$ cat src/rtl/common_data_bus_pkg.sv
// Shared definitions for the common data bus: default widths, source codes,
// the broadcast record and the fixed-priority winner selection.
package cdb_pkg;

  localparam int TAG_W_DEF  = 5;
  localparam int DATA_W_DEF = 32;
  localparam int CNT_W_DEF  = 8;

  typedef enum logic [1:0] {
    SRC_NONE = 2'd0,
    SRC_BR   = 2'd1,
    SRC_ALU  = 2'd2,
    SRC_LSU  = 2'd3
  } src_e;

  // Broadcast record as seen by the reservation stations and the ROB.
  typedef struct packed {
    logic                  valid;
    logic [TAG_W_DEF-1:0]  tag;
    logic [DATA_W_DEF-1:0] value;
  } cdb_bcast_t;

  // Branch beats ALU beats LSU.
  function automatic src_e pick_src(input logic br, input logic alu, input logic lsu);
    if (br)       return SRC_BR;
    else if (alu) return SRC_ALU;
    else if (lsu) return SRC_LSU;
    else          return SRC_NONE;
  endfunction

endpackage

$ cat src/rtl/common_data_bus_if.sv
// Result/grant/broadcast signals between the execution units (master side)
// and the common data bus (slave side).
interface common_data_bus_if
  import cdb_pkg::*;
#(
  parameter int TAG_W  = TAG_W_DEF,
  parameter int DATA_W = DATA_W_DEF
) ();

  logic              branch_req;
  logic [TAG_W-1:0]  branch_tag;
  logic [DATA_W-1:0] branch_value;
  logic              alu_req;
  logic [TAG_W-1:0]  alu_tag;
  logic [DATA_W-1:0] alu_value;
  logic              lsu_req;
  logic [TAG_W-1:0]  lsu_tag;
  logic [DATA_W-1:0] lsu_value;

  logic              cdb_valid;
  logic [TAG_W-1:0]  cdb_tag;
  logic [DATA_W-1:0] cdb_value;
  logic              branch_grant;
  logic              alu_grant;
  logic              lsu_grant;

  modport master (
    output branch_req, branch_tag, branch_value,
    output alu_req, alu_tag, alu_value,
    output lsu_req, lsu_tag, lsu_value,
    input  cdb_valid, cdb_tag, cdb_value,
    input  branch_grant, alu_grant, lsu_grant
  );

  modport slave (
    input  branch_req, branch_tag, branch_value,
    input  alu_req, alu_tag, alu_value,
    input  lsu_req, lsu_tag, lsu_value,
    output cdb_valid, cdb_tag, cdb_value,
    output branch_grant, alu_grant, lsu_grant
  );

endinterface

$ cat src/rtl/common_data_bus_wait_counter.sv
// Saturating wait counter: clear has priority over increment, and the
// count sticks at all-ones instead of wrapping.
module wait_counter
  import cdb_pkg::*;
#(
  parameter int CNT_W = CNT_W_DEF
) (
  input  logic             clk,
  input  logic             rst_n,
  input  logic             inc_i,
  input  logic             clr_i,
  output logic [CNT_W-1:0] count_o
);

  logic [CNT_W-1:0] cnt_q;
  logic [CNT_W-1:0] cnt_d;

  always_comb begin
    cnt_d = cnt_q;
    if (clr_i) begin
      cnt_d = '0;
    end else if (inc_i && (cnt_q != {CNT_W{1'b1}})) begin
      cnt_d = cnt_q + 1'b1;
    end
  end

  always_ff @(posedge clk) begin
    if (!rst_n) begin
      cnt_q <= '0;
    end else begin
      cnt_q <= cnt_d;
    end
  end

  assign count_o = cnt_q;

endmodule

$ cat src/rtl/common_data_bus.sv
// Common data bus: combinational fixed-priority broadcast of one result per
// cycle, plus registered wait/winner/broadcast-count bookkeeping.
module common_data_bus
  import cdb_pkg::*;
#(
  parameter int TAG_W  = TAG_W_DEF,
  parameter int DATA_W = DATA_W_DEF,
  parameter int CNT_W  = CNT_W_DEF
) (
  input  logic             clk,
  input  logic             rst_n,
  common_data_bus_if.slave bus,
  output logic [1:0]       last_src,
  output logic [CNT_W-1:0] branch_wait,
  output logic [CNT_W-1:0] alu_wait,
  output logic [CNT_W-1:0] lsu_wait,
  output logic [31:0]      bcast_count
);

  src_e              win_src;
  logic              valid;
  logic [TAG_W-1:0]  tag_sel;
  logic [DATA_W-1:0] value_sel;
  logic [2:0]        req_vec;
  logic [2:0]        grant_vec;
  logic [CNT_W-1:0]  wait_cnt [3];

  src_e              last_src_q;
  src_e              last_src_d;
  logic [31:0]       bcast_count_q;
  logic [31:0]       bcast_count_d;

  assign win_src = pick_src(bus.branch_req, bus.alu_req, bus.lsu_req);
  assign valid   = bus.branch_req | bus.alu_req | bus.lsu_req;

  // Idle bus drives zeros so downstream tag compares never see X.
  always_comb begin
    tag_sel   = '0;
    value_sel = '0;
    case (win_src)
      SRC_BR: begin
        tag_sel   = bus.branch_tag;
        value_sel = bus.branch_value;
      end
      SRC_ALU: begin
        tag_sel   = bus.alu_tag;
        value_sel = bus.alu_value;
      end
      SRC_LSU: begin
        tag_sel   = bus.lsu_tag;
        value_sel = bus.lsu_value;
      end
      default: begin
        tag_sel   = '0;
        value_sel = '0;
      end
    endcase
  end

  assign req_vec      = {bus.lsu_req, bus.alu_req, bus.branch_req};
  assign grant_vec[0] = (win_src == SRC_BR);
  assign grant_vec[1] = (win_src == SRC_ALU);
  assign grant_vec[2] = (win_src == SRC_LSU);

  assign bus.cdb_valid    = valid;
  assign bus.cdb_tag      = tag_sel;
  assign bus.cdb_value    = value_sel;
  assign bus.branch_grant = grant_vec[0];
  assign bus.alu_grant    = grant_vec[1];
  assign bus.lsu_grant    = grant_vec[2];

  // Index 0 = branch, 1 = ALU, 2 = LSU.
  generate
    for (genvar gi = 0; gi < 3; gi++) begin : g_wait
      wait_counter #(
        .CNT_W (CNT_W)
      ) u_wait (
        .clk     (clk),
        .rst_n   (rst_n),
        .inc_i   (req_vec[gi] & ~grant_vec[gi]),
        .clr_i   (~req_vec[gi] | grant_vec[gi]),
        .count_o (wait_cnt[gi])
      );
    end
  endgenerate

  always_comb begin
    last_src_d    = last_src_q;
    bcast_count_d = bcast_count_q;
    if (valid) begin
      last_src_d    = win_src;
      bcast_count_d = bcast_count_q + 32'd1;
    end
  end

  always_ff @(posedge clk) begin
    if (!rst_n) begin
      last_src_q    <= SRC_NONE;
      bcast_count_q <= '0;
    end else begin
      last_src_q    <= last_src_d;
      bcast_count_q <= bcast_count_d;
    end
  end

  assign last_src    = last_src_q;
  assign branch_wait = wait_cnt[0];
  assign alu_wait    = wait_cnt[1];
  assign lsu_wait    = wait_cnt[2];
  assign bcast_count = bcast_count_q;

endmodule

$ cat src/flat_wrapper.sv
// flat-port wrapper written by rule: the top's interface ports become plain ports
module common_data_bus_flat import cdb_pkg::*;
#(
  parameter int TAG_W  = TAG_W_DEF,
  parameter int DATA_W = DATA_W_DEF,
  parameter int CNT_W  = CNT_W_DEF
)
  (clk, rst_n, last_src, branch_wait, alu_wait, lsu_wait, bcast_count, bus_branch_req, bus_branch_tag, bus_branch_value, bus_alu_req, bus_alu_tag, bus_alu_value, bus_lsu_req, bus_lsu_tag, bus_lsu_value, bus_cdb_valid, bus_cdb_tag, bus_cdb_value, bus_branch_grant, bus_alu_grant, bus_lsu_grant);
  common_data_bus_if #(.TAG_W(TAG_W), .DATA_W(DATA_W)) bus_i ();
  input  logic clk;
  input  logic rst_n;
  output logic [1:0] last_src;
  output logic [CNT_W-1:0] branch_wait;
  output logic [CNT_W-1:0] alu_wait;
  output logic [CNT_W-1:0] lsu_wait;
  output logic [31:0] bcast_count;
  input wire logic [$bits(bus_i.branch_req)-1:0] bus_branch_req;
  input wire logic [$bits(bus_i.branch_tag)-1:0] bus_branch_tag;
  input wire logic [$bits(bus_i.branch_value)-1:0] bus_branch_value;
  input wire logic [$bits(bus_i.alu_req)-1:0] bus_alu_req;
  input wire logic [$bits(bus_i.alu_tag)-1:0] bus_alu_tag;
  input wire logic [$bits(bus_i.alu_value)-1:0] bus_alu_value;
  input wire logic [$bits(bus_i.lsu_req)-1:0] bus_lsu_req;
  input wire logic [$bits(bus_i.lsu_tag)-1:0] bus_lsu_tag;
  input wire logic [$bits(bus_i.lsu_value)-1:0] bus_lsu_value;
  output wire logic [$bits(bus_i.cdb_valid)-1:0] bus_cdb_valid;
  output wire logic [$bits(bus_i.cdb_tag)-1:0] bus_cdb_tag;
  output wire logic [$bits(bus_i.cdb_value)-1:0] bus_cdb_value;
  output wire logic [$bits(bus_i.branch_grant)-1:0] bus_branch_grant;
  output wire logic [$bits(bus_i.alu_grant)-1:0] bus_alu_grant;
  output wire logic [$bits(bus_i.lsu_grant)-1:0] bus_lsu_grant;
  assign bus_i.branch_req = bus_branch_req;
  assign bus_i.branch_tag = bus_branch_tag;
  assign bus_i.branch_value = bus_branch_value;
  assign bus_i.alu_req = bus_alu_req;
  assign bus_i.alu_tag = bus_alu_tag;
  assign bus_i.alu_value = bus_alu_value;
  assign bus_i.lsu_req = bus_lsu_req;
  assign bus_i.lsu_tag = bus_lsu_tag;
  assign bus_i.lsu_value = bus_lsu_value;
  assign bus_cdb_valid = bus_i.cdb_valid;
  assign bus_cdb_tag = bus_i.cdb_tag;
  assign bus_cdb_value = bus_i.cdb_value;
  assign bus_branch_grant = bus_i.branch_grant;
  assign bus_alu_grant = bus_i.alu_grant;
  assign bus_lsu_grant = bus_i.lsu_grant;
  common_data_bus #(.TAG_W(TAG_W), .DATA_W(DATA_W), .CNT_W(CNT_W)) u_core (.clk(clk), .rst_n(rst_n), .bus(bus_i), .last_src(last_src), .branch_wait(branch_wait), .alu_wait(alu_wait), .lsu_wait(lsu_wait), .bcast_count(bcast_count));
endmodule
$ cat config.mk
export PLATFORM = ihp-sg13g2
export DESIGN_NAME = common_data_bus_flat
export DESIGN_NICKNAME = d
export VERILOG_FILES = /design/src/rtl/common_data_bus_pkg.sv /design/src/rtl/common_data_bus_if.sv /design/src/rtl/common_data_bus_wait_counter.sv /design/src/rtl/common_data_bus.sv /design/src/flat_wrapper.sv
export SDC_FILE = /design/constraint.sdc
export NUM_CORES = 1
export LEC_CHECK = 0
export BUFFER_PORTS_ARGS = -buffer_cell sg13g2_buf_4
export CAP_MARGIN = 40
export CORE_ASPECT_RATIO = 0.7
export CORE_MARGIN = 20
export CORE_UTILIZATION = 45
export CTS_CLUSTER_DIAMETER = 100
export DETAILED_ROUTE_END_ITERATION = 16
export MAX_ROUTING_LAYER = Metal4
export PLACE_DENSITY = 0.79
export SLEW_MARGIN = 20
export SYNTH_ARGS = -nofsm -noshare
export SYNTH_HDL_FRONTEND = slang
export SYNTH_SLANG_ARGS = --single-unit
$ cat constraint.sdc
create_clock -name clk -period 3 [get_ports clk]
set_clock_uncertainty 0.2 [all_clocks]
set_input_delay 0.15 -clock clk [delete_from_list [all_inputs] [get_ports clk]]
set_output_delay 0.15 -clock clk [all_outputs]
set_load 0.05 [all_outputs]
$ cat ihp-sg13g2_excerpts/config.mk
# Excerpt of ihp-sg13g2/config.mk
# The design's config.mk overrides what is set with ?=.
export DONT_USE_CELLS += \
sg13g2_lgcp_1 \
sg13g2_sighold \
sg13g2_slgcp_1 \
sg13g2_dfrbp_2
export IO_PLACER_V ?= Metal2
export IO_PLACER_H ?= Metal3
export MIN_ROUTING_LAYER    ?= Metal2
export MAX_ROUTING_LAYER    ?= Metal5
$ cat ihp-sg13g2_excerpts/tech.lef
# Excerpt of ihp-sg13g2/lef/sg13g2_tech.lef
LAYER Metal2
  TYPE ROUTING ;
  DIRECTION VERTICAL ;
  PITCH 0.48 ;
  WIDTH 0.20 ;
END Metal2
LAYER Metal3
  TYPE ROUTING ;
  DIRECTION HORIZONTAL ;
  PITCH 0.42 ;
  WIDTH 0.20 ;
END Metal3
LAYER Metal4
  TYPE ROUTING ;
  DIRECTION VERTICAL ;
  PITCH 0.48 ;
  WIDTH 0.20 ;
END Metal4
LAYER Metal5
  TYPE ROUTING ;
  DIRECTION HORIZONTAL ;
  PITCH 0.42 ;
  WIDTH 0.20 ;
END Metal5
# Excerpt of ihp-sg13g2/lef/sg13g2_stdcell.lef
SITE CoreSite
  CLASS CORE ;
  SIZE 0.48 BY 3.78 ;
END CoreSite
$ cat ihp-sg13g2_excerpts/setRC.tcl
# Excerpt of ihp-sg13g2/setRC.tcl
# kohm/um and pF/um, for estimates until the routed wires are extracted.
set_layer_rc -layer Metal2 -resistance 2.53519E-03 -capacitance 1.69121E-04
set_layer_rc -layer Metal3 -resistance 1.54329E-03 -capacitance 1.82832E-04
set_layer_rc -layer Metal4 -resistance 6.31424E-04 -capacitance 1.66454E-04
set_layer_rc -layer Metal5 -resistance 6.84051E-04 -capacitance 8.57431E-05
set_wire_rc -signal -resistance 2.07259E-03 -capacitance 1.73072E-04
set_wire_rc -clock -resistance 2.48603E-03 -capacitance 1.44812E-04
$ cat ihp-sg13g2_excerpts/cells.lib
/* Excerpt of the cell library that the flow read, with its values unchanged. It holds, for a
   selection of cell families, the type with the most instances after synthesis. It also covers part
   of the worst setup path after synthesis. Some of that path's arcs have their delay table, with
   only the index points near the path's slews and loads. Of an arc's conditions, only those that
   set its delay on the path are kept. The other tables are samples, cut to their first index
   points. Other cells, attributes and tables are omitted. */
/* ihp-sg13g2/lib/sg13g2_stdcell_typ_1p20V_25C.lib */
library (sg13g2_stdcell_typ_1p20V_25C) {
  delay_model : table_lookup;
  capacitive_load_unit (1,pf);
  leakage_power_unit : "1pW";
  time_unit : "1ns";
  voltage_unit : "1V";
  input_threshold_pct_fall : 50;
  input_threshold_pct_rise : 50;
  nom_temperature : 25;
  nom_voltage : 1.2;
  output_threshold_pct_fall : 50;
  output_threshold_pct_rise : 50;
  slew_lower_threshold_pct_fall : 20;
  slew_lower_threshold_pct_rise : 20;
  slew_upper_threshold_pct_fall : 80;
  slew_upper_threshold_pct_rise : 80;
  operating_conditions (sg13g2_stdcell_typ_1p20V_25C) {
    process : 1;
    temperature : 25;
    voltage : 1.2;
  }
  lu_table_template (TIMING_DELAY_7x7ds1) {
    variable_1 : input_net_transition;
    variable_2 : total_output_net_capacitance;
  }
  power_lut_template (passive_POWER_7x1ds1) {
    variable_1 : input_transition_time;
  }
  cell (sg13g2_and2_1) {
    area : 9.072;
    pin (X) {
      direction : "output";
      function : "(A*B)";
      max_capacitance : 0.3;
      timing () {
        related_pin : "B";
        timing_sense : positive_unate;
        timing_type : combinational;
        cell_fall (TIMING_DELAY_7x7ds1) {
          index_1 ("0.0186, 0.0966, 0.174");
          index_2 ("0.001, 0.0234, 0.039");
          values ( \
            "0.0614448, 0.117965, 0.153018", \
            "0.0973659, 0.155017, 0.190214", \
            "0.120862, 0.179861, 0.215178" \
          );
        }
      }
    }
    pin (A) {
      direction : "input";
      capacitance : 0.00254256;
    }
    pin (B) {
      direction : "input";
      capacitance : 0.00253612;
    }
  }
  cell (sg13g2_dfrbpq_1) {
    area : 48.9888;
    cell_leakage_power : 510.516;
    pin (Q) {
      direction : "output";
      function : "IQ";
      max_capacitance : 0.3;
      timing () {
        related_pin : "CLK";
        timing_sense : non_unate;
        timing_type : rising_edge;
        cell_rise (TIMING_DELAY_7x7ds1) {
          index_1 ("0.0186, 0.0966");
          index_2 ("0.0648, 0.108");
          values ( \
            "0.336742, 0.456284", \
            "0.374646, 0.494267" \
          );
        }
      }
    }
    pin (CLK) {
      direction : "input";
      capacitance : 0.00276968;
      internal_power () {
        rise_power (passive_POWER_7x1ds1) {
          index_1 ("0.0186, 0.0966");
          values ( \
            "0.0110468, 0.0106605" \
          );
        }
      }
    }
    pin (D) {
      direction : "input";
      capacitance : 0.00141962;
    }
    pin (RESET_B) {
      direction : "input";
      capacitance : 0.00508666;
    }
    ff (IQ,IQN) {
      clear : "RESET_B'";
      clocked_on : "CLK";
      next_state : "D";
    }
  }
  cell (sg13g2_nand2_1) {
    area : 7.2576;
    cell_leakage_power : 81.2456;
    pin (Y) {
      direction : "output";
      function : "!(A*B)";
      max_capacitance : 0.3;
    }
    pin (A) {
      direction : "input";
      capacitance : 0.00288593;
    }
    pin (B) {
      direction : "input";
      capacitance : 0.00297812;
    }
  }
  cell (sg13g2_nand4_1) {
    area : 10.8864;
    pin (Y) {
      direction : "output";
      function : "!(A*B*C*D)";
      max_capacitance : 0.3;
      timing () {
        related_pin : "A";
        timing_sense : negative_unate;
        timing_type : combinational;
        cell_fall (TIMING_DELAY_7x7ds1) {
          index_1 ("0.174, 0.3294");
          index_2 ("0.001, 0.0234, 0.039");
          values ( \
            "0.101703, 0.302745, 0.426483", \
            "0.128065, 0.362824, 0.492718" \
          );
        }
      }
    }
    pin (A) {
      direction : "input";
      capacitance : 0.00287103;
    }
    pin (B) {
      direction : "input";
      capacitance : 0.00301034;
    }
    pin (C) {
      direction : "input";
      capacitance : 0.00302907;
    }
    pin (D) {
      direction : "input";
      capacitance : 0.00299934;
    }
  }
  cell (sg13g2_nor2_1) {
    area : 7.2576;
    cell_leakage_power : 82.9235;
    pin (Y) {
      direction : "output";
      function : "!(A+B)";
      max_capacitance : 0.3;
    }
    pin (A) {
      direction : "input";
      capacitance : 0.00304068;
    }
    pin (B) {
      direction : "input";
      capacitance : 0.00291906;
    }
  }
  cell (sg13g2_nor4_2) {
    area : 21.7728;
    pin (Y) {
      direction : "output";
      function : "!(A+B+C+D)";
      max_capacitance : 0.6;
      timing () {
        related_pin : "A";
        timing_sense : negative_unate;
        timing_type : combinational;
        cell_rise (TIMING_DELAY_7x7ds1) {
          index_1 ("0.174, 0.3294");
          index_2 ("0.001, 0.0468");
          values ( \
            "0.153314, 0.431654", \
            "0.175937, 0.465974" \
          );
        }
      }
    }
    pin (A) {
      direction : "input";
      capacitance : 0.00575888;
    }
    pin (B) {
      direction : "input";
      capacitance : 0.00571716;
    }
    pin (C) {
      direction : "input";
      capacitance : 0.00567206;
    }
    pin (D) {
      direction : "input";
      capacitance : 0.00553397;
    }
  }
  cell (sg13g2_xnor2_1) {
    area : 14.5152;
    pin (Y) {
      direction : "output";
      function : "!(A^B)";
      max_capacitance : 0.3;
      timing () {
        related_pin : "B";
        timing_sense : positive_unate;
        timing_type : combinational;
        when : "A";
        cell_fall (TIMING_DELAY_7x7ds1) {
          index_1 ("0.0186, 0.0966, 0.174");
          index_2 ("0.001, 0.0234");
          values ( \
            "0.0719399, 0.16319", \
            "0.103958, 0.197621", \
            "0.124748, 0.219568" \
          );
        }
      }
    }
    pin (A) {
      direction : "input";
      capacitance : 0.00562179;
    }
    pin (B) {
      direction : "input";
      capacitance : 0.00508831;
    }
  }
}
=== After elaboration in Yosys (flattened, before gate mapping) ===
Cells that the tools add are included.
Widths: inputs -> output; s select.

* Bits in registers: 58
* Bits in latches: 0
* Bits in writable memories: 0
* ROM bits: 0
* Input bits: 116
* Output and inout bits: 99
* Logic and storage cells: 41
* Memories: 0

* $add $sub $neg: 4
* $mul: 0
* Divide/modulo/power cells: 0
* $lt $le $gt $ge: 0
* Equality and inequality tests: 6
* Shifts and indexed selects: 0
* Muxes and demuxes: 5
* Bitwise operators: 15
* Reductions and logical operators: 6

{| class="wikitable"
|+ Operator list
! kind !! count
|-
| $pmux 32 s3 || 1
|-
| $add 32x1->32 const B || 1
|-
| $add 8x1->8 const B || 3
|-
| $ne 8x8->1 const B || 3
|-
| $pmux 5 s3 || 1
|-
| $not 1->1 || 7
|-
| $mux 2 || 3
|-
| $reduce_or 2->1 || 3
|-
| $or 1x1->1 || 5
|-
| $eq 2x2->1 const B || 2
|-
| $and 1x1->1 || 3
|-
| $logic_and 1x1->1 || 3
|-
| $eq 2x1->1 const B || 1
|}

=== Logic depth before layout (Yosys ltp) ===
* Depth in word-level cells: 7
* Depth in mapped cells: 8
* Gate-level depth less buffers: 6

=== Cells and area by module ===
From an unflattened synthesis, not the netlist that was laid out.

* Cell total of the unflattened synthesis: 455
* Area total of the unflattened synthesis: 6699.2 µm²

{| class="wikitable"
|+ By module, submodules not included
! module !! times used !! cells each !! area an instance (µm²) !! seq. area each (µm²)
|-
| common_data_bus || 1 || 317 || 4369.5 || 1665.6
|-
| wait_counter || 3 || 46 || 776.6 || 391.9
|}

=== Worst setup path after synthesis ===
No wires, ideal clock.

* Path type: register to register
* Start point: reg u_core.bcast_count_q[16], in the netlist u_core.bcast_count[16]
* End point: reg u_core.bcast_count_q[26], in the netlist u_core.bcast_count[26]
* Setup time: 0.117 ns
* Arrival: 1.293 ns
* Data required time: 2.683 ns
* Path slack: 1.390 ns
* Stages on the path, launching flop included: 6
* Buffers on the path: 0
* Period minus slack after synthesis: 1.610 ns
* Cells stage by stage: dfrbpq_1 -> nand4_1 -> nor4_2 -> nand4_1 -> xnor2_1 -> and2_1

* Longest elaborated chain between the ends: 1

{| class="wikitable"
|+ RTL lines
! item !! RTL line !! RTL
|-
| start: declaration || common_data_bus.sv:30 || <nowiki>logic [31:0] bcast_count_q;</nowiki>
|-
| start signal: assignment || common_data_bus.sv:102 || <nowiki>bcast_count_q <= bcast_count_d;</nowiki>
|-
| $add 32x1->32 || common_data_bus.sv:92 || <nowiki>bcast_count_d = bcast_count_q + 32'd1;</nowiki>
|}

No other way between the ends.
A chain may end at the register's enable or synchronous reset.

=== Worst setup path in the final report ===
* Start point: in bus_lsu_req
* End point: out bus_cdb_value[27]

* Longest elaborated chain between the ends: 5
* Elaborated cells on any way between the ends: 7
* Classes of those cells: eq/ne (3); mux (4)

{| class="wikitable"
|+ RTL lines
! item !! RTL line !! RTL
|-
| start: declaration || flat_wrapper.sv:23 || <nowiki>input wire logic [$bits(bus_i.lsu_req)-1:0] bus_lsu_req;</nowiki>
|-
| $mux 2 * || common_data_bus_pkg.sv:27 || <nowiki>else if (lsu) return SRC_LSU;</nowiki>
|-
| $mux 2 * || common_data_bus_pkg.sv:26 || <nowiki>else if (alu) return SRC_ALU;</nowiki>
|-
| $mux 2 * || common_data_bus_pkg.sv:25 || <nowiki>if (br) return SRC_BR;</nowiki>
|-
| $eq 2x2->1 / $eq 2x1->1 (equally long branches) || common_data_bus.sv:40 || <nowiki>case (win_src)</nowiki>
|-
| $pmux 32 s3 * || common_data_bus.sv:40 ||
|-
| end: declaration || flat_wrapper.sv:28 || <nowiki>output wire logic [$bits(bus_i.cdb_value)-1:0] bus_cdb_value;</nowiki>
|}

Every way passes the cells marked *; elsewhere a longest branch is shown, timed or not.

=== Use of the excerpt's cells after synthesis ===
{| class="wikitable"
|+ Instances and area
! cell !! count !! total area (µm²)
|-
| nand2_1 || 53 || 384.7
|-
| dfrbpq_1 || 50 || 2449.4
|-
| nor2_1 || 44 || 319.3
|-
| xnor2_1 || 18 || 261.3
|-
| and2_1 || 12 || 108.9
|-
| nand4_1 || 11 || 119.8
|-
| nor4_2 || 2 || 43.5
|-
| other types (20) || 214 || 2087.0
|-
| total || 404 || 5773.8
|}

=== Cell delays on the worst setup path before layout ===
No wires, ideal clock.

* Path type: register to register
* Clock arrival at the launching flip-flop: 0.0000 ns

{| class="wikitable"
|+ Arcs
! cell !! pins !! transitions !! input slew (ns) !! load (pF) !! arc delay (ns)
|-
| dfrbpq_1 || CLK to Q || rise to rise || 0.0000 || 0.0673 || 0.3347
|-
| nand4_1 || A to Y || rise to fall || 0.2791 || 0.0149 || 0.2588
|-
| nor4_2 || A to Y || fall to rise || 0.2289 || 0.0269 || 0.3208
|-
| nand4_1 || C to Y || rise to fall || 0.2877 || 0.0051 || 0.1794
|-
| xnor2_1 || B to Y || fall to fall || 0.1280 || 0.0025 || 0.1186
|-
| and2_1 || B to X || fall to fall || 0.0588 || 0.0014 || 0.0810
|}

* Arrival: 1.2933 ns
* Data required time: 2.6831 ns
* Path slack: 1.3898 ns

==> qor.yml <==
yosys:
  synth_warnings: 1
  ys_seq_area_share_pct: 42.42
  yosysUniqueCellTypes: 27
  synth-seq-cells: 50
  synth_area_sq_um: 5775
  syn_inst: 404
  avgSynthCellArea_sq_um: 14.30
clock_network:
  postCtsHoldBufs: 2
  cts_sinks: 50
  clockRootBuffer: "buf_4"
  insertion_delay_ns: 0.23
  cts_setup_buffers: 0
  numCtsBuffers: 9
  cts_resized: 0
  clk_pin_slew_worst_paths_ns: 0.05
  h-tree-depth: 3
  clock_path_buffers: 2
  cts_tree: "done"
die:
  initial_core_util_pct: 47.20
  taps: 0
  io_pins: 215
  die_area_sq_um: 23640
  die_width_um: 175.4
  die_h_um: 134.8
  core_region_area_sq_um: 12240
  num_rows: 24
grt:
  antenna_found_initial: 0
  grt_usage_pct: 14.80
  grt_start_max_net_pins: 9
  grt_pass1_wl_um: 27660
  grt_pass1_vias: 3764
  gr-total-overflow: 0
critical_path:
  worstSetupPathType: "input pin to output pin"
  rr_startpoint: "u_core.bcast_count[13]"
  r2r_slack_ns: 1.34
  crit_path_end_kind: "output pin"
  cpPeakStageDelay_ns: 0.36
  worst_r2r_endpoint: "u_core.bcast_count[29]"
  r2r_cells: 6
  critPathLaunchType: "input pin"
  cpMaxStageDelayCell: "dlygate4sd3_1"
  crit_fanout: 8
  cpMostUsedCell: "buf_1"
  required_ns: 2.65
  crit_arrival_ns: 1.73
  cp_cell_sequence: "dlygate4sd3_1 -> buf_4 -> inv_1 -> nor2_1 -> buf_1 -> buf_1 -> buf_1 -> a22oi_1 -> o21ai_1 -> buf_4"
routing:
  wl_per_cell_um: 27.55
  via_per_inst: 5.520
  metal3WireLength_um: 7365
  wl_metal4_um: 748
  drt-metal2-wl_um: 10590
  drt_first_pass_iters: 4
  drt-initial-drc-count: 222
  wl_um: 18710
  highest_layer: "Metal4"
  drc: 0
  vias: 3748
  antenna_left: 0
power_and_ir_drop:
  p_sw_uw: 340.6
  ir_worst_vdd_mv: 2.333
  p_per_area_nw_per_um2: 161.6
  clockPowerShare_pct: 17.7
  comb_power_share_pct: 21.7
  swShare_pct: 22.60
  internal_power_uw: 1166
  power.leakage_uw: 0.2530
  p_seq_share_pct: 60.6
hold_path:
  whs_path_depth: 6
  min-delay-start: "bus_branch_req"
  hp-class: "input pin to flop"
  worstHoldEndpoint: "u_core.g_wait[1].u_wait.count_o[3]"
timing:
  drv_fanout: 0
  period_share_pct: 69.35
  drv_slew: 0
  worst_pin_slew_ns: 0.3405
  slew_headroom_pct: 86.42
  fin_setup_tns_ns: 0
  final-hold-violation-count: 0
  fmax_mhz: 480.7
  finalSetupViolCount: 0
  fin_crit_ns: 2.080
  rsz0062_at_grt: "no"
placed_design:
  dp_cells: 662
  hpwlAfterDp_um: 16290
  port_buffers: 206
  gp_congestion: 0.7227
final_layout:
  num-fill-cells: 571
  layout.nets: 791
  fin_cells: 679
  utilization_pct: 76.25
  insertedDiodeCount: 0
  area_delta_synth_final_pct: 61.55
  layout-drive-gt1-share_pct: 31.96
run:
  maxCapViolations: 0
run_status:
  outcome: "finished, final reports clean"
[cells in the mapped netlist]
cell      instances  share of area [%]
buf_1            30                3.8
xnor2_1          18                4.5
a22oi_1          37                7.0
nand3b_1          2               0.44
nand2_1          53                6.7
tiehi             1               0.13
tielo             1               0.13
nor2b_1           2               0.31
nor4_2            2               0.75
or3_1             1               0.22
and4_1            5                1.3
nand4_1          11                2.1
a21oi_1           9                1.4
xor2_1           15                3.8
or2_1             1               0.16
o21ai_1          43                6.8
inv_1            11                1.0
buf_2             5               0.79
mux2_1            1               0.31
dfrbpq_1         50                 42
and2_1           12                1.9
nor2_1           44                5.5
and3_1            8                1.8
nor4_1            5               0.94
nor3_1           13                2.0
nand3_1          22                3.5
or4_1             2               0.50
[stage by stage]
step	setup WS, ns	hold WS (ns)	instance area, sq um	total power [uW]
6_report	0.9195	0.09896	9330	1507
5_1_grt	0.7806	0.09707	9330	1555
4_1_cts	0.9574	0.08609	9330	1515
2_1_floorplan	1.390	0.1041	6182	1084
3_3_place_gp	1.386	0.1028	9134	1245
3_5_place_dp	1.349	0.1111	9134	1250
[flip-flops by register name, summed over array words and instances, names as in the netlist]
signal,count
u_core.last_src,2
u_core.bcast_count,32
u_core.g_wait.u_wait.count_o,16
[cells in the final DEF, fill, tap and decap left out, types with 13 or more instances in the layout]
cell type  count
tiehi         50
buf_1         31
buf_4        215
nor2_1        44
a22oi_1       37
dfrbpq_1      50
nor3_1        13
xnor2_1       18
o21ai_1       43
xor2_1        15
nand2_1       53
nand3_1       22
inv_1         17
[metal layers]
| metal | global-route usage [%] | up-vias |
|---|---|---|
| Metal3 | 14.81 | 98 |
| Metal4 | 0.1381 | 0 |
| Metal1 | - | 1928 |
| Metal2 | 29.45 | 1722 |
| Metal5 | - | - |
[kinds of logic (layout without fill, tap and decap cells)]
kind of cell | after synthesis | after routing | share of synthesized area [%]
flip-flops | 50 | 50 | 42.42
AND/OR/NAND/NOR | 183 | 183 | 28.00
XOR/XNOR | 33 | 33 | 8.296
other | 2 | 58 | 0.2514
multiplexers | 1 | 1 | 0.3142
buffers and inverters | 46 | 265 | 5.594
AO/OA/AOI/OAI | 89 | 89 | 15.12
[how the worst max path moves through the flow]
stage                                   endpoint  slack, ns              startpoint
after floorplan           u_core.bcast_count[26]       1.39  u_core.bcast_count[16]
after global placement         bus_cdb_value[16]       1.39             bus_lsu_req
after detailed placement       bus_cdb_value[27]       1.35             bus_lsu_req
after CTS                      bus_cdb_value[27]       0.96             bus_lsu_req
after global routing           bus_cdb_value[27]       0.78             bus_lsu_req
final                          bus_cdb_value[27]       0.92             bus_lsu_req
[final cells by class]
type                       instances  area (sq um)  area share, %
inverter                          11         59.88         0.6418
sequential                        50          2449          26.25
clock inverter                     6         32.66         0.3501
tie                               58         420.9          4.512
multi-input combinational        306          2988          32.03
timing repair buffer             239          3248          34.81
clock buffer                       9         130.6          1.400
[power groups by stage]
stage	Sequential [uW]	Clock, uW	Combinational (uW)
final	913	267	328
after global routing	912	297	347
after CTS	912	276	327
after detailed placement	926	0	324
after global placement	925	0	320
after floorplan	935	0	149
[worst max-delay path, delay by kind of cell]
kind | cells | cell delay, ns
AND/OR/NAND/NOR | 1 | 0.11
AO/OA/AOI/OAI | 2 | 0.21
buffers and inverters | 7 | 1.24
No activity file was read; power rests on OpenSTA's default activity.
